$ cat src/rtl/cr16_alu.sv
// CR16 16-bit ALU: combinational result/flag generation from A, B and opcode,
// captured into enable-gated output registers for write-back and PSR update.
module cr16_alu #(
  parameter int WIDTH = 16
) (
  input  logic             I_CLK,
  input  logic             I_NRESET,
  input  logic             I_ENABLE,
  input  logic [WIDTH-1:0] I_A,
  input  logic [WIDTH-1:0] I_B,
  input  logic [3:0]       I_OPCODE,
  output logic [WIDTH-1:0] O_C,
  output logic [4:0]       O_STATUS
);

  localparam int MSB = WIDTH - 1;

  typedef enum logic [3:0] {
    OP_ADD   = 4'd0,
    OP_ADDU  = 4'd1,
    OP_ADDC  = 4'd2,
    OP_ADDCU = 4'd3,
    OP_SUB   = 4'd4,
    OP_SUBU  = 4'd5,
    OP_AND   = 4'd6,
    OP_OR    = 4'd7,
    OP_XOR   = 4'd8,
    OP_NOT   = 4'd9,
    OP_LSH   = 4'd10,
    OP_RSH   = 4'd11,
    OP_ALSH  = 4'd12,
    OP_ARSH  = 4'd13
  } opcode_e;

  opcode_e          op;
  logic             carry_in;
  logic [WIDTH:0]   sum;
  logic [WIDTH:0]   diff;
  logic             add_ovf;
  logic             sub_ovf;
  logic             sub_lt;
  logic             big_shift;
  logic [WIDTH-1:0] arsh_val;

  logic [WIDTH-1:0] r;
  logic             flag_c;
  logic             flag_l;
  logic             flag_f;
  logic             flag_z;
  logic             flag_n;

  assign op       = opcode_e'(I_OPCODE);
  assign carry_in = (op == OP_ADDC) || (op == OP_ADDCU);

  // One shared adder and one shared subtractor; the extra top bit is carry/borrow.
  assign sum  = {1'b0, I_A} + {1'b0, I_B} + {{WIDTH{1'b0}}, carry_in};
  assign diff = {1'b0, I_B} - {1'b0, I_A};

  assign add_ovf = (I_A[MSB] == I_B[MSB]) && (sum[MSB] != I_A[MSB]);
  assign sub_ovf = (I_A[MSB] != I_B[MSB]) && (diff[MSB] != I_B[MSB]);
  assign sub_lt  = $signed(I_B) < $signed(I_A);

  // The shift amount is the full 16-bit B, so large amounts must saturate explicitly.
  assign big_shift = I_B >= 16'(WIDTH);
  assign arsh_val  = big_shift ? {WIDTH{I_A[MSB]}} : WIDTH'($signed(I_A) >>> I_B);

  always_comb begin
    // NOTE: every output of this block gets a default first so no path infers a latch.
    r      = '0;
    flag_c = 1'b0;
    flag_l = 1'b0;
    flag_f = 1'b0;
    flag_n = 1'b0;
    case (op)
      OP_ADD, OP_ADDC: begin
        r      = sum[MSB:0];
        flag_f = add_ovf;
        flag_n = sum[MSB];
      end
      OP_ADDU, OP_ADDCU: begin
        r      = sum[MSB:0];
        flag_c = sum[WIDTH];
      end
      OP_SUB: begin
        r      = diff[MSB:0];
        flag_f = sub_ovf;
        flag_n = sub_lt;
      end
      OP_SUBU: begin
        r      = diff[MSB:0];
        flag_c = diff[WIDTH];
        flag_l = diff[WIDTH];
      end
      OP_AND:           r = I_A & I_B;
      OP_OR:            r = I_A | I_B;
      OP_XOR:           r = I_A ^ I_B;
      OP_NOT:           r = ~I_A;
      OP_LSH, OP_ALSH:  r = big_shift ? '0 : (I_A << I_B);
      OP_RSH:           r = big_shift ? '0 : (I_A >> I_B);
      OP_ARSH:          r = arsh_val;
      default:          r = '0;
    endcase
    flag_z = (r == '0);
  end

  always_ff @(posedge I_CLK or negedge I_NRESET) begin
    // NOTE: registered state uses non-blocking assignments so all flops update together.
    if (!I_NRESET) begin
      O_C      <= '0;
      O_STATUS <= '0;
    end else if (I_ENABLE) begin
      O_C      <= r;
      O_STATUS <= {flag_n, flag_z, flag_f, flag_l, flag_c};
    end
  end

endmodule

$ cat config.mk
export PLATFORM = ihp-sg13g2
export DESIGN_NAME = cr16_alu
export DESIGN_NICKNAME = d
export VERILOG_FILES = /design/src/rtl/cr16_alu.sv
export SDC_FILE = /design/constraint.sdc
export NUM_CORES = 1
export LEC_CHECK = 0
export ABC_AREA = 0
export BUFFER_PORTS_ARGS = -buffer_cell sg13g2_buf_2
export CORE_ASPECT_RATIO = 0.75
export CORE_MARGIN = 22
export CORE_UTILIZATION = 64
export CTS_CLUSTER_SIZE = 6
export DETAILED_ROUTE_END_ITERATION = 8
export GPL_TIMING_DRIVEN = 1
export PLACE_DENSITY = 0.89
export SYNTH_ARGS = -nofsm -noshare
export SYNTH_HDL_FRONTEND = slang
export SYNTH_SLANG_ARGS = --single-unit
export TNS_END_PERCENT = 10
$ cat constraint.sdc
create_clock -name I_CLK -period 2.6 [get_ports I_CLK]
set_input_delay 0.52 -clock I_CLK [delete_from_list [all_inputs] [get_ports I_CLK]]
set_output_delay 0.52 -clock I_CLK [all_outputs]
set_load 0.005 [all_outputs]
Word-level counts from Yosys, hierarchy flattened
Cells that the tools add are included.
{ "classes": {"add_sub_neg": 3, "n_shift": 3, "reduce_logical": 10, "eq_ne": 17, "muxes": 8, "bitwise_logic": 4, "magnitude_cmp": 2} }
{ "ops": {"columns": ["operator", "count"], "rows": [
  ["$pmux 16 s9", 1],
  ["$mux 16", 3],
  ["$eq 4x4->1 const B", 6],
  ["$add 16x16->17", 1],
  ["$add 17x1->17", 1],
  ["$sub 16x16->17", 1],
  ["$and 16x16->16", 1],
  ["$eq 4x3->1 const B", 4],
  ["$ge 16x5->1 const B", 1],
  ["$logic_not 16->1", 1],
  ["$lt 16x16->1", 1],
  ["$not 16->16", 1],
  ["$or 16x16->16", 1],
  ["$shl 16x16->16", 1],
  ["$shr 16x16->16", 1],
  ["$sshr 16x16->16", 1],
  ["$xor 16x16->16", 1],
  ["$eq 4x2->1 const B", 2],
  ["$reduce_or 2->1", 4],
  ["$pmux 1 s2", 3],
  ["$eq 4x1->1 const B", 1],
  ["$logic_not 4->1", 1],
  ["$reduce_or 4->1", 1],
  ["$ne 1x1->1", 3],
  ["4 further kinds", 5]
]} }
{ "word_totals": {"inputBits": 39, "reg_bits": 21, "out_inout_bits": 21} }

Longest topological paths before layout
Gate-level depths: netlist of run 1.
{ "logic_depth": {"ltp_word": 6, "ltp_mapped": 15, "depth_no_buf": 11} }

Worst setup path after synthesis of run 1
No wires, ideal clock.
{ "synth_path": {"kind": "in2reg", "from": "input port I_B[0]", "to": "register O_STATUS[3]", "path_stages": 13, "setup_time_ns": 0.129, "path_slack_ns": 0.220, "n_path_buf": 2, "t_arrival_ns": 2.251, "required_time_ns": 2.471, "cell_sequence": "buf_4 -> buf_2 -> mux4_1 -> mux2_1 -> nor4_1 -> nor2_1 -> o21ai_1 -> nand3_1 -> nor4_2 -> nand4_1 -> or4_1 -> or4_1 -> o21ai_1"} }
{ "synth_between": {"elab_chain_cells": 4} }
{ "synth_rtl": {"columns": ["element", "line", "source"], "rows": [
  ["start, declared", "10", "input logic [WIDTH-1:0] I_B,"],
  ["$add 16x16->17, or another cell as far along", "56", "assign sum = {1'b0, I_A} + {1'b0, I_B} + {{WIDTH{1'b0}}, carry_in};"],
  ["$add 17x1->17, or another cell as far along", "56", null],
  ["$pmux 16 s9 (*)", "74", "case (op)"],
  ["$logic_not 16->1 (*)", "103", "flag_z = (r == '0);"],
  ["end signal, assigned", "113", "O_STATUS <= {flag_n, flag_z, flag_f, flag_l, flag_c};"],
  ["end, declared", "13", "output logic [4:0] O_STATUS"]
]} }
Every way passes the cells marked *; elsewhere a longest branch is shown, timed or not.
A chain may end at the register's enable or synchronous reset.

Final worst setup path of run 1
{ "layout_path": {"from": "input port I_B[7]", "to": "register O_STATUS[3]"} }
Same word-level chain as after synthesis.

==> flow_summary_export.csv, run 1 <==
group,metric,value,unit
placed_design,dp.final_hpwl,24.76,mm
worst_setup_path,end_kind,"flip-flop",
synth,synth_cell_types,36,
sta,slew_headroom,78.12,%
worst_setup_path,path_max_fanout,7,
pwr,pwr-share-seq,34.2,%
floorplanning,ioPinCount,60,
pwr,power_leakage,0.3142,uW
global_route,grt_start_max_net_pins,9,
pwr,ir_drop,2.581,mV
global_route,first_global_vias,7003,
clocking,cts_buffers,5,
floorplanning,placementRows,28,
detailed_routing,drc,0,
detailed_routing,routed-via-count,7513,
detailed_routing,drt_iter0_markers,847,
worst_setup_path,reg2reg_from,"O_STATUS[4]$_DFFE_PN0P_",
sta,setup-violations-final,0,
sta,drv_fanout,0,
clocking,clk_path_buf_depth,2,
pwr,p_int,956.5,uW
synth,synthesis.nets,921,
layout,drive_gt1_share,10.85,%
synth,seq_area_frac_synth,10.31,%
detailed_routing,final_antenna_net_count,0,
floorplanning,dieArea,0.02863,sq mm
layout,nets,1079,
detailed_routing,first_pass_iters,5,
placed_design,io_buffer_count,59,
sta,tightest_slew,0.5487,ns
run,cap_viol_max_count,0,
detailed_routing,wl,29.71,mm
worst_setup_path,rrSetupSlack,2.14,ns
layout,area_delta_synth_final,13.03,%
pwr,clkPwrFrac,15.5,%
worst_setup_path,ff2ff_path_depth,2,
sta,fin_skew,0,ns
pwr,p_sw_share,35.48,%
placed_design,place.gp.congestion,0.7045,
min_path,whs_path_depth,2,
worst_setup_path,path_cells,"buf_2 -> or4_1 -> or3_2 -> buf_1 -> a22oi_1 -> o21ai_1 -> o21ai_1 -> nand3_1 -> nor4_2 -> nand4_1 -> or4_1 -> or4_1 -> o21ai_1",
layout,num_antenna_cells,0,
clocking,clk_latency,0.14,ns
placed_design,place_area,0.01100,sq mm
sta,max_freq,386.3,MHz
clocking,path_clk_slew,0.03,ns
layout,finalCoreUtilization,74.02,%
worst_setup_path,reg2reg_to,"O_STATUS[4]$_DFFE_PN0P_",
detailed_routing,via_per_inst,7.217,
detailed_routing,wl_per_cell,28.54,um
clocking,h-tree-depth,2,
worst_setup_path,cp_data_required_time,2.61,ns
floorplanning,fp.dieW,188.2,um
sta,holdWs,0.2968,ns
synth,syn-cell-area,0.009981,sq mm
global_route,antenna_found_initial,0,
clocking,cts_tree,"built",
worst_setup_path,crit_buf_inv,2,
worst_setup_path,cp-start-kind,"input pin",
global_route,grt.total_usage,13.19,%
floorplanning,taps,0,
pwr,switchingPower,526.1,uW
synth,avgSynthCellArea,11.32,sq um
synth,yosysWarnings,1,
layout,final_cell_area,0.01128,sq mm
worst_setup_path,slowest_stage,"or4_1",
layout,fillers,759,
pwr,power_density,131.4,mW/mm^2
layout,multi_input_area,0.007793,sq mm
run_status,status,"finished, final reports clean",
min_path,hold_end,"O_C[10]$_DFFE_PN0P_",
worst_setup_path,critical-path-max-stage-delay,0.25,ns
clocking,cts_root_buf,"buf_8",
min_path,hold_class,"flip-flop to flip-flop",
clocking,cts.sinks,21,
synth,syn-instance-count,882,
global_route,grt_pass1_wl,45.32,mm
worst_setup_path,cp.arrival,2.60,ns
worst_setup_path,crit_type,"input pin to flip-flop",
worst_setup_path,cpLargestDelayFamily,"simple AND/OR/NAND/NOR gates",
sta,final_hold_viol_count,0,
pwr,power,1483,uW
sta,slew_violations,0,
sta,finalCriticalPeriod,2.589,ns
floorplanning,coreArea,0.01524,sq mm
layout,seq_area,0.001029,sq mm
floorplanning,die_h,152.2,um
global_route,grt_overflow,0,
sta,period_share,99.56,%
floorplanning,initial_core_util,65.49,%
sta,finalSetupTns,0,ns
pwr,p_comb_share,50.3,%
synth,synth-seq-cells,21,
min_path,hold_start,"O_C[10]$_DFFE_PN0P_",
[worst max path at each step]
stage,end,start,depth (start not counted)
floorplan,O_STATUS[3]$_DFFE_PN0P_,I_B[0],13
global placement,O_STATUS[3]$_DFFE_PN0P_,I_B[0],13
detailed placement,O_STATUS[3]$_DFFE_PN0P_,I_B[0],14
CTS,O_STATUS[3]$_DFFE_PN0P_,I_B[0],14
global route,O_STATUS[3]$_DFFE_PN0P_,I_B[1],13
finish,O_STATUS[3]$_DFFE_PN0P_,I_B[7],13
[power groups by stage]
stage | logic (uW) | clock network [uW] | registers (uW)
final | 747 | 230 | 507
after global routing | 796 | 245 | 511
after CTS | 709 | 230 | 507
after detailed placement | 706 | 0 | 511
after global placement | 686 | 0 | 508
after floorplan | 470 | 0 | 508
[placed cells by master (no fill, tap or decap), types with 3 or more instances in the layout]
cell type / Yosys / layout
buf_1: 59 / 156
o21ai_1: 94 / 94
nor2_1: 93 / 93
buf_2: 26 / 89
nand2_1: 85 / 85
a21oi_1: 71 / 71
mux2_1: 52 / 51
nand3_1: 41 / 41
inv_1: 34 / 37
a221oi_1: 30 / 30
nor3_1: 30 / 29
a22oi_1: 28 / 28
nor2b_1: 27 / 27
nand4_1: 23 / 23
nand2b_1: 22 / 22
dfrbpq_1: 21 / 21
and2_1: 20 / 20
xnor2_1: 17 / 17
mux4_1: 16 / 16
or2_1: 15 / 15
a21o_1: 12 / 12
buf_8: 7 / 12
xor2_1: 10 / 10
or4_1: 8 / 8
and3_1: 7 / 7
nor4_1: 7 / 6
nand3b_1: 4 / 4
or3_1: 4 / 3
[through the flow]
step	setup WS, ns	instances
2_1_floorplan	0.2204	882
3_3_place_gp	0.001042	1021
3_5_place_dp	-0.09170	1021
4_1_cts	0.05419	1029
5_1_grt	-0.01260	1041
6_report	0.01143	1041
[synth_stat cells, drive strengths merged]
cell type,n,area share (%)
inv,35,1.9
and3,7,0.89
or3,4,0.51
nand2,86,6.3
or2,15,1.4
mux4,16,6.1
a221oi,30,4.4
nand3,41,3.7
nor3,31,2.9
nand4,23,2.5
a21oi,72,6.6
a21o,12,1.5
xnor2,17,2.5
nor2b,28,2.6
buf,103,9.9
o21ai,94,8.5
and2,20,1.8
nand2b,22,2.0
xor2,10,1.5
dfrbpq,21,10
nor2,93,6.8
and4,2,0.29
a22oi,28,3.0
nor4,8,0.98
mux2,52,9.5
nand3b,4,0.51
or4,8,1.2
[final cells by class]
type                       count  share of cell area [%]
sequential                    21                   9.119
clock buffer                   5                   1.045
multi-input combinational    723                   69.07
timing repair buffer         254                   18.91
clock inverter                 3                  0.1447
inverter                      35                   1.705
[cells by family (layout without fill, tap and decap cells)]
family	after synthesis	count (layout)	synth area share, %
compound gates	236	236	24.08
simple gates	392	392	34.29
xor+xnor	27	27	3.927
flops	21	21	10.31
mux	68	68	15.56
buf+inv	138	297	11.84
[worst register-to-register path, stage by stage (launching register included)]
cell and delay [ns]:
dfrbpq_1 0.18, a22oi_1 0.10, nand2b_1 0.07
[routing by layer]
metal   GRT usage, %  wire length [um]  vias up
Metal5             0               459        -
Metal4         1.216              3404       63
Metal3         22.98             14090      622
Metal2         29.38             11760     3340
Metal1             -                 -     3488
[state kept, by name, summed over array words and instances (netlist names)]
register and flops:
O_C 16, O_STATUS 5
[repair_timing]
item                                    CTS  global route
setup buffers                             0            12
endpoints found under the setup margin    0             4
hold buffers                              0             0
resized for setup                         0            10
Power figures use the tool's default switching activity.
==> inputs of run 2 (changes only) <==
--- a/config.mk
+++ b/config.mk
@@ -9,12 +9,12 @@
 export BUFFER_PORTS_ARGS = -buffer_cell sg13g2_buf_2
 export CORE_ASPECT_RATIO = 0.75
 export CORE_MARGIN = 22
-export CORE_UTILIZATION = 64
+export CORE_UTILIZATION = 50
 export CTS_CLUSTER_SIZE = 6
 export DETAILED_ROUTE_END_ITERATION = 8
-export GPL_TIMING_DRIVEN = 1
-export PLACE_DENSITY = 0.89
+export GPL_TIMING_DRIVEN = 0
+export PLACE_DENSITY = 0.73
 export SYNTH_ARGS = -nofsm -noshare
 export SYNTH_HDL_FRONTEND = slang
 export SYNTH_SLANG_ARGS = --single-unit
-export TNS_END_PERCENT = 10
+export TNS_END_PERCENT = 50
==> flow_summary_export.csv, run 2 (same netlist as run 1, synthesis figures left out) <==
group,metric,value,unit
run_status,status,"complete, but fails checks",
run_status,violations,"setup timing",
sta,slew_violations,0,
detailed_routing,wl_metal3,16.49,mm
clocking,path_clk_slew,0.03,ns
sta,tightest_slew,0.4357,ns
floorplanning,ioPinCount,60,
worst_setup_path,crit_type,"input pin to flip-flop",
layout,multi_input_area,0.007864,sq mm
worst_setup_path,path_cells,"buf_16 -> or4_1 -> buf_2 -> or3_1 -> buf_8 -> buf_16 -> buf_16 -> a22oi_1 -> o21ai_1 -> o21ai_1 -> nand3_1 -> buf_1 -> nor4_2 -> nand4_1 -> or4_1 -> or4_1 -> o21ai_1",
worst_setup_path,rrSetupSlack,2.16,ns
floorplanning,dieArea,0.03446,sq mm
clocking,clk_latency,0.14,ns
floorplanning,fp.dieW,207.1,um
placed_design,place_area,0.01086,sq mm
layout,nets,1122,
global_route,first_global_vias,7573,
sta,finalCriticalPeriod,2.741,ns
pwr,ir_drop,1.563,mV
sta,setup-violations-final,2,
layout,largestRegisters,"O_C (16), O_STATUS (5)",
placed_design,place.gp.congestion,0.6652,
global_route,grt.total_usage,13.11,%
worst_setup_path,critical-path-max-stage-delay,0.27,ns
worst_setup_path,crit_buf_inv,6,
worst_setup_path,end_kind,"flip-flop",
detailed_routing,routed-via-count,7854,
clocking,h-tree-depth,2,
detailed_routing,drt-metal2-wl,13.46,mm
layout,drive_gt1_share,15.96,%
layout,seq_area,0.001029,sq mm
sta,slew_headroom,82.62,%
worst_setup_path,reg2reg_from,"O_STATUS[4]$_DFFE_PN0P_",
sta,timing.final.ws_setup,-0.1411,ns
clocking,clk_path_buf_depth,2,
pwr,power_density,126.5,mW/mm^2
layout,largest_reg_flops,16,
pwr,power_leakage,0.5352,uW
worst_setup_path,cp_data_required_time,2.61,ns
clocking,cts.sinks,21,
sta,period_share,105.4,%
worst_setup_path,slowest_stage,"or4_1",
layout,fillers,1064,
layout,finalCoreUtilization,63.78,%
sta,drv_fanout,0,
min_path,hold_class,"flip-flop to flip-flop",
min_path,whs_path_depth,2,
global_route,grt_pass1_wl,52.24,mm
global_route,antenna_found_initial,0,
worst_setup_path,reg2reg_to,"O_STATUS[4]$_DFFE_PN0P_",
worst_setup_path,cp-start-kind,"input pin",
floorplanning,placementRows,32,
clocking,cts_tree,"built",
sta,final_hold_viol_count,0,
layout,final_cell_mix,"155 x buf_1, 94 x o21ai_1, 89 x nor2_1",
worst_setup_path,ff2ff_path_depth,2,
floorplanning,die_h,166.4,um
placed_design,pre_cts_slack,-0.9245,ns
floorplanning,coreArea,0.01968,sq mm
global_route,grt_overflow,0,
sta,fin_skew,0,ns
detailed_routing,route.metal4.wl,4.145,mm
global_route,grt_start_max_net_pins,9,
sta,max_freq,364.8,MHz
run,cap_viol_max_count,0,
worst_setup_path,cpLargestDelayFamily,"simple AND/OR/NAND/NOR gates",
worst_setup_path,path_max_fanout,6,
detailed_routing,wl,35.31,mm
sta,rsz0062_at_grt,"yes",
layout,top_register,"O_C",
min_path,hold_start,"O_C[3]$_DFFE_PN0P_",
detailed_routing,wl_per_cell,32.57,um
clocking,cts_buffers,5,
sta,holdWs,0.2884,ns
layout,final_common_cell,"buf_1",
placed_design,io_buffer_count,34,
floorplanning,taps,0,
detailed_routing,first_pass_iters,5,
detailed_routing,drt_iter0_markers,794,
detailed_routing,via_per_inst,7.245,
layout,area_delta_synth_final,25.78,%
layout,final_cell_area,0.01255,sq mm
placed_design,dp.final_hpwl,27.64,mm
min_path,hold_end,"O_C[3]$_DFFE_PN0P_",
clocking,cts_root_buf,"buf_8",
detailed_routing,drc,0,
layout,num_antenna_cells,0,
sta,finalSetupTns,-0.1938,ns
detailed_routing,final_antenna_net_count,0,
worst_setup_path,cp.arrival,2.75,ns
floorplanning,initial_core_util,50.71,%
run 2: cell types whose count changed in the layout (fill, tap and decap cells not counted), sizes merged:
cell / previous run / this run
buf: 259 / 302
run 2: cell type report:
class	count	share of cell area, %
clock buffer	5	0.9394
timing repair buffer	196	16.55
sequential	21	8.195
buffer	101	9.973
multi-input combinational	723	62.64
inverter	35	1.575
clock inverter	3	0.1301
run 2: layer usage:
layer | part of all wire, % | global-route usage, % | up-vias
Metal1 | - | - | 3565
Metal2 | 38 | 27.38 | 3524
Metal3 | 47 | 23.30 | 673
Metal4 | 12 | 1.471 | 92
Metal5 | 3.4 | 0.6932 | -
run 2: per-stage QoR:
stage          cells  power, uW
2_1_floorplan    882      978.1
3_3_place_gp     916       1170
3_5_place_dp     994       1211
4_1_cts         1064       1511
5_1_grt         1084       1662
6_report        1084       1588
run 2: worst max path at each step:
| stage | slack (ns) | cells past startpoint | startpoint | end |
|---|---|---|---|---|
| CTS | -0.06 | 16 | I_B[7] | O_STATUS[3]$_DFFE_PN0P_ |
| floorplan | 0.22 | 13 | I_B[0] | O_STATUS[3]$_DFFE_PN0P_ |
| global placement | -0.52 | 13 | I_B[0] | O_STATUS[3]$_DFFE_PN0P_ |
| global route | -0.26 | 20 | I_A[0] | O_STATUS[3]$_DFFE_PN0P_ |
| finish | -0.14 | 17 | I_B[6] | O_STATUS[3]$_DFFE_PN0P_ |
| detailed placement | -0.92 | 17 | I_B[0] | O_STATUS[3]$_DFFE_PN0P_ |
run 2: report_power, final:
group          internal (uW)  switching, uW
combinational            392            462
clock                    145           82.5
sequential               492           14.1
run 2: worst register-to-register path, stage delays in order, from the launching register on:
cell	delay, ns
dfrbpq_1	0.18
a22oi_1	0.08
nand2b_1	0.06
run 2: repair_timing:
| action | in CTS | in global routing |
|---|---|---|
| gates resized for setup | 86 | 61 |
| setup endpoints to repair | 11 | 8 |
| endpoints found under the hold margin | 0 | 0 |
| setup buffers | 65 | 33 |
| pin swaps | 35 | 31 |
| hold buffers | 0 | 0 |
==> inputs of run 3 (changes only) <==
--- a/config.mk
+++ b/config.mk
@@ -8,12 +8,12 @@
 export ABC_AREA = 0
 export BUFFER_PORTS_ARGS = -buffer_cell sg13g2_buf_2
 export CORE_ASPECT_RATIO = 0.75
-export CORE_MARGIN = 22
-export CORE_UTILIZATION = 50
+export CORE_MARGIN = 20
+export CORE_UTILIZATION = 28
 export CTS_CLUSTER_SIZE = 6
 export DETAILED_ROUTE_END_ITERATION = 8
 export GPL_TIMING_DRIVEN = 0
-export PLACE_DENSITY = 0.73
+export PLACE_DENSITY = 0.47
 export SYNTH_ARGS = -nofsm -noshare
 export SYNTH_HDL_FRONTEND = slang
 export SYNTH_SLANG_ARGS = --single-unit
==> flow_summary_export.csv, run 3 (same netlist as run 1, synthesis figures left out) <==
group,metric,value,unit
run_status,status,"complete, but fails checks",
run_status,violations,"setup timing",
sta,finalCriticalPeriod,2.827,ns
detailed_routing,route.metal4.wl,2.359,mm
layout,area_delta_synth_final,22.85,%
pwr,power_density,130.1,mW/mm^2
run,cap_viol_max_count,0,
layout,nets,1109,
layout,largest_reg_flops,16,
clocking,cts_tree,"built",
floorplanning,die_h,203.5,um
pwr,pwr-share-seq,31.7,%
clocking,h-tree-depth,2,
floorplanning,initial_core_util,28.91,%
worst_setup_path,end_kind,"flip-flop",
detailed_routing,drt-metal2-wl,15.76,mm
sta,slew_violations,0,
placed_design,dp.final_hpwl,32.74,mm
worst_setup_path,critical-path-max-stage-delay,0.25,ns
detailed_routing,first_pass_iters,5,
sta,setup-violations-final,3,
worst_setup_path,path_max_fanout,8,
pwr,clkPwrFrac,14.6,%
clocking,path_clk_slew,0.03,ns
worst_setup_path,slowest_stage,"o21ai_1",
detailed_routing,via_per_inst,7.017,
detailed_routing,drc,0,
floorplanning,placementRows,42,
detailed_routing,drt_iter0_markers,595,
layout,drive_gt1_share,15.03,%
sta,period_share,108.7,%
global_route,grt_overflow,0,
floorplanning,ioPinCount,60,
floorplanning,taps,0,
floorplanning,coreArea,0.03452,sq mm
pwr,ir_drop,4.462,mV
layout,final_cell_mix,"149 x buf_1, 94 x o21ai_1, 90 x nor2_1",
clocking,cts_root_buf,"buf_8",
clocking,cts.sinks,21,
sta,fin_skew,0,ns
pwr,p_int,1012,uW
placed_design,io_buffer_count,34,
sta,slew_headroom,82.32,%
pwr,power_leakage,1.436,uW
worst_setup_path,cp_data_required_time,2.61,ns
layout,fillers,2414,
pwr,p_comb_share,53.7,%
worst_setup_path,cp.arrival,2.84,ns
global_route,first_global_vias,7609,
worst_setup_path,cpLargestDelayFamily,"buffers and inverters",
global_route,antenna_found_initial,0,
pwr,switchingPower,581.3,uW
layout,top_register,"O_C",
clocking,clk_latency,0.14,ns
floorplanning,dieArea,0.05251,sq mm
worst_setup_path,crit_buf_inv,7,
detailed_routing,routed-via-count,7515,
detailed_routing,wl,40.00,mm
layout,final_common_cell,"buf_1",
sta,final_hold_viol_count,0,
clocking,cts_buffers,5,
detailed_routing,final_antenna_net_count,0,
detailed_routing,wl_metal3,20.92,mm
sta,drv_fanout,0,
placed_design,place.gp.congestion,0.5572,
floorplanning,fp.dieW,258.0,um
worst_setup_path,crit_type,"input pin to flip-flop",
worst_setup_path,critical_path.most_common_cell,"o21ai_1",
sta,tightest_slew,0.4434,ns
worst_setup_path,path_cells,"buf_2 -> inv_1 -> buf_1 -> buf_4 -> buf_2 -> buf_4 -> o21ai_1 -> o21ai_1 -> o21ai_1 -> nand3b_1 -> a221oi_1 -> buf_2 -> nand4_1 -> or4_1 -> or4_1 -> o21ai_1",
sta,rsz0062_at_grt,"yes",
sta,finalSetupTns,-0.3836,ns
min_path,hold_class,"flip-flop to flip-flop",
sta,max_freq,353.8,MHz
layout,seq_area,0.001029,sq mm
sta,timing.final.ws_setup,-0.2267,ns
global_route,grt_pass1_wl,57.43,mm
worst_setup_path,cp-start-kind,"input pin",
layout,num_antenna_cells,0,
layout,largestRegisters,"O_C (16), O_STATUS (5)",
global_route,grt.total_usage,9.754,%
pwr,p_sw_share,36.45,%
clocking,clk_path_buf_depth,2,
layout,final_cell_area,0.01226,sq mm
global_route,grt_start_max_net_pins,9,
placed_design,place_area,0.01086,sq mm
layout,multi_input_area,0.007845,sq mm
detailed_routing,wl_per_cell,37.35,um
run 3: repair_timing:
action / in CTS / in global routing
setup buffers: 70 / 13
pin swaps: 29 / 25
setup endpoints to repair: 17 / 12
gates resized for setup: 96 / 30
hold buffers: 0 / 0
run 3: layout make-up:
| class | count | area share (%) |
|---|---|---|
| Clock inverter | 3 | 0.1332 |
| Timing Repair Buffer | 183 | 15.21 |
| Inverter | 35 | 1.613 |
| Clock buffer | 5 | 0.9618 |
| Sequential cell | 21 | 8.390 |
| Multi-Input combinational cell | 723 | 63.98 |
| Buffer | 101 | 9.707 |
run 3: path summary, 6_finish.rpt:
check,start,to,slack [ns],cells after the start
worst max-delay path,I_B[2],O_STATUS[3]$_DFFE_PN0P_,-0.23,16
worst min-delay path,O_C[14]$_DFFE_PN0P_,O_C[14]$_DFFE_PN0P_,0.29,2
worst max register to register,O_STATUS[4]$_DFFE_PN0P_,O_STATUS[4]$_DFFE_PN0P_,2.16,2
worst min register to register,O_C[14]$_DFFE_PN0P_,O_C[14]$_DFFE_PN0P_,0.29,2
max in group asynchronous,I_NRESET,O_STATUS[0]$_DFFE_PN0P_,1.56,3
min in group asynchronous,I_NRESET,O_C[4]$_DFFE_PN0P_,0.81,2
run 3: metal layers:
layer	GRT usage, %	part of all wire, %
Metal4	0.3938	5.9
Metal2	18.97	39
Metal5	0.5107	2.4
Metal3	18.99	52
run 3: worst register-to-register path: cells and delay by family, from the launching register on:
kind	cells	stage delay (ns)
flops	1	0.18
compound gates	1	0.09
simple gates	1	0.06
run 3: per-stage QoR:
step	hold WS [ns]	std cells	worst slack [ns]	total power [uW]	utilization [%]
final	0.2870	1071	-0.2267	1595	35.52
after global routing	0.3023	1071	-0.3422	1675	35.52
after CTS	0.2921	1070	-0.1312	1567	35.00
after detailed placement	0.2838	994	-1.188	1242	31.45
after global placement	0.2813	916	-0.7814	1212	29.81
after floorplan	0.2757	882	0.2204	978.1	-
run 3: power by group through the flow:
stage / Clock (uW) / Combinational [uW] / Sequential [uW]
floorplan: 0 / 470 / 508
global placement: 0 / 703 / 509
detailed placement: 0 / 732 / 510
CTS: 238 / 822 / 507
global route: 250 / 916 / 509
finish: 233 / 857 / 506
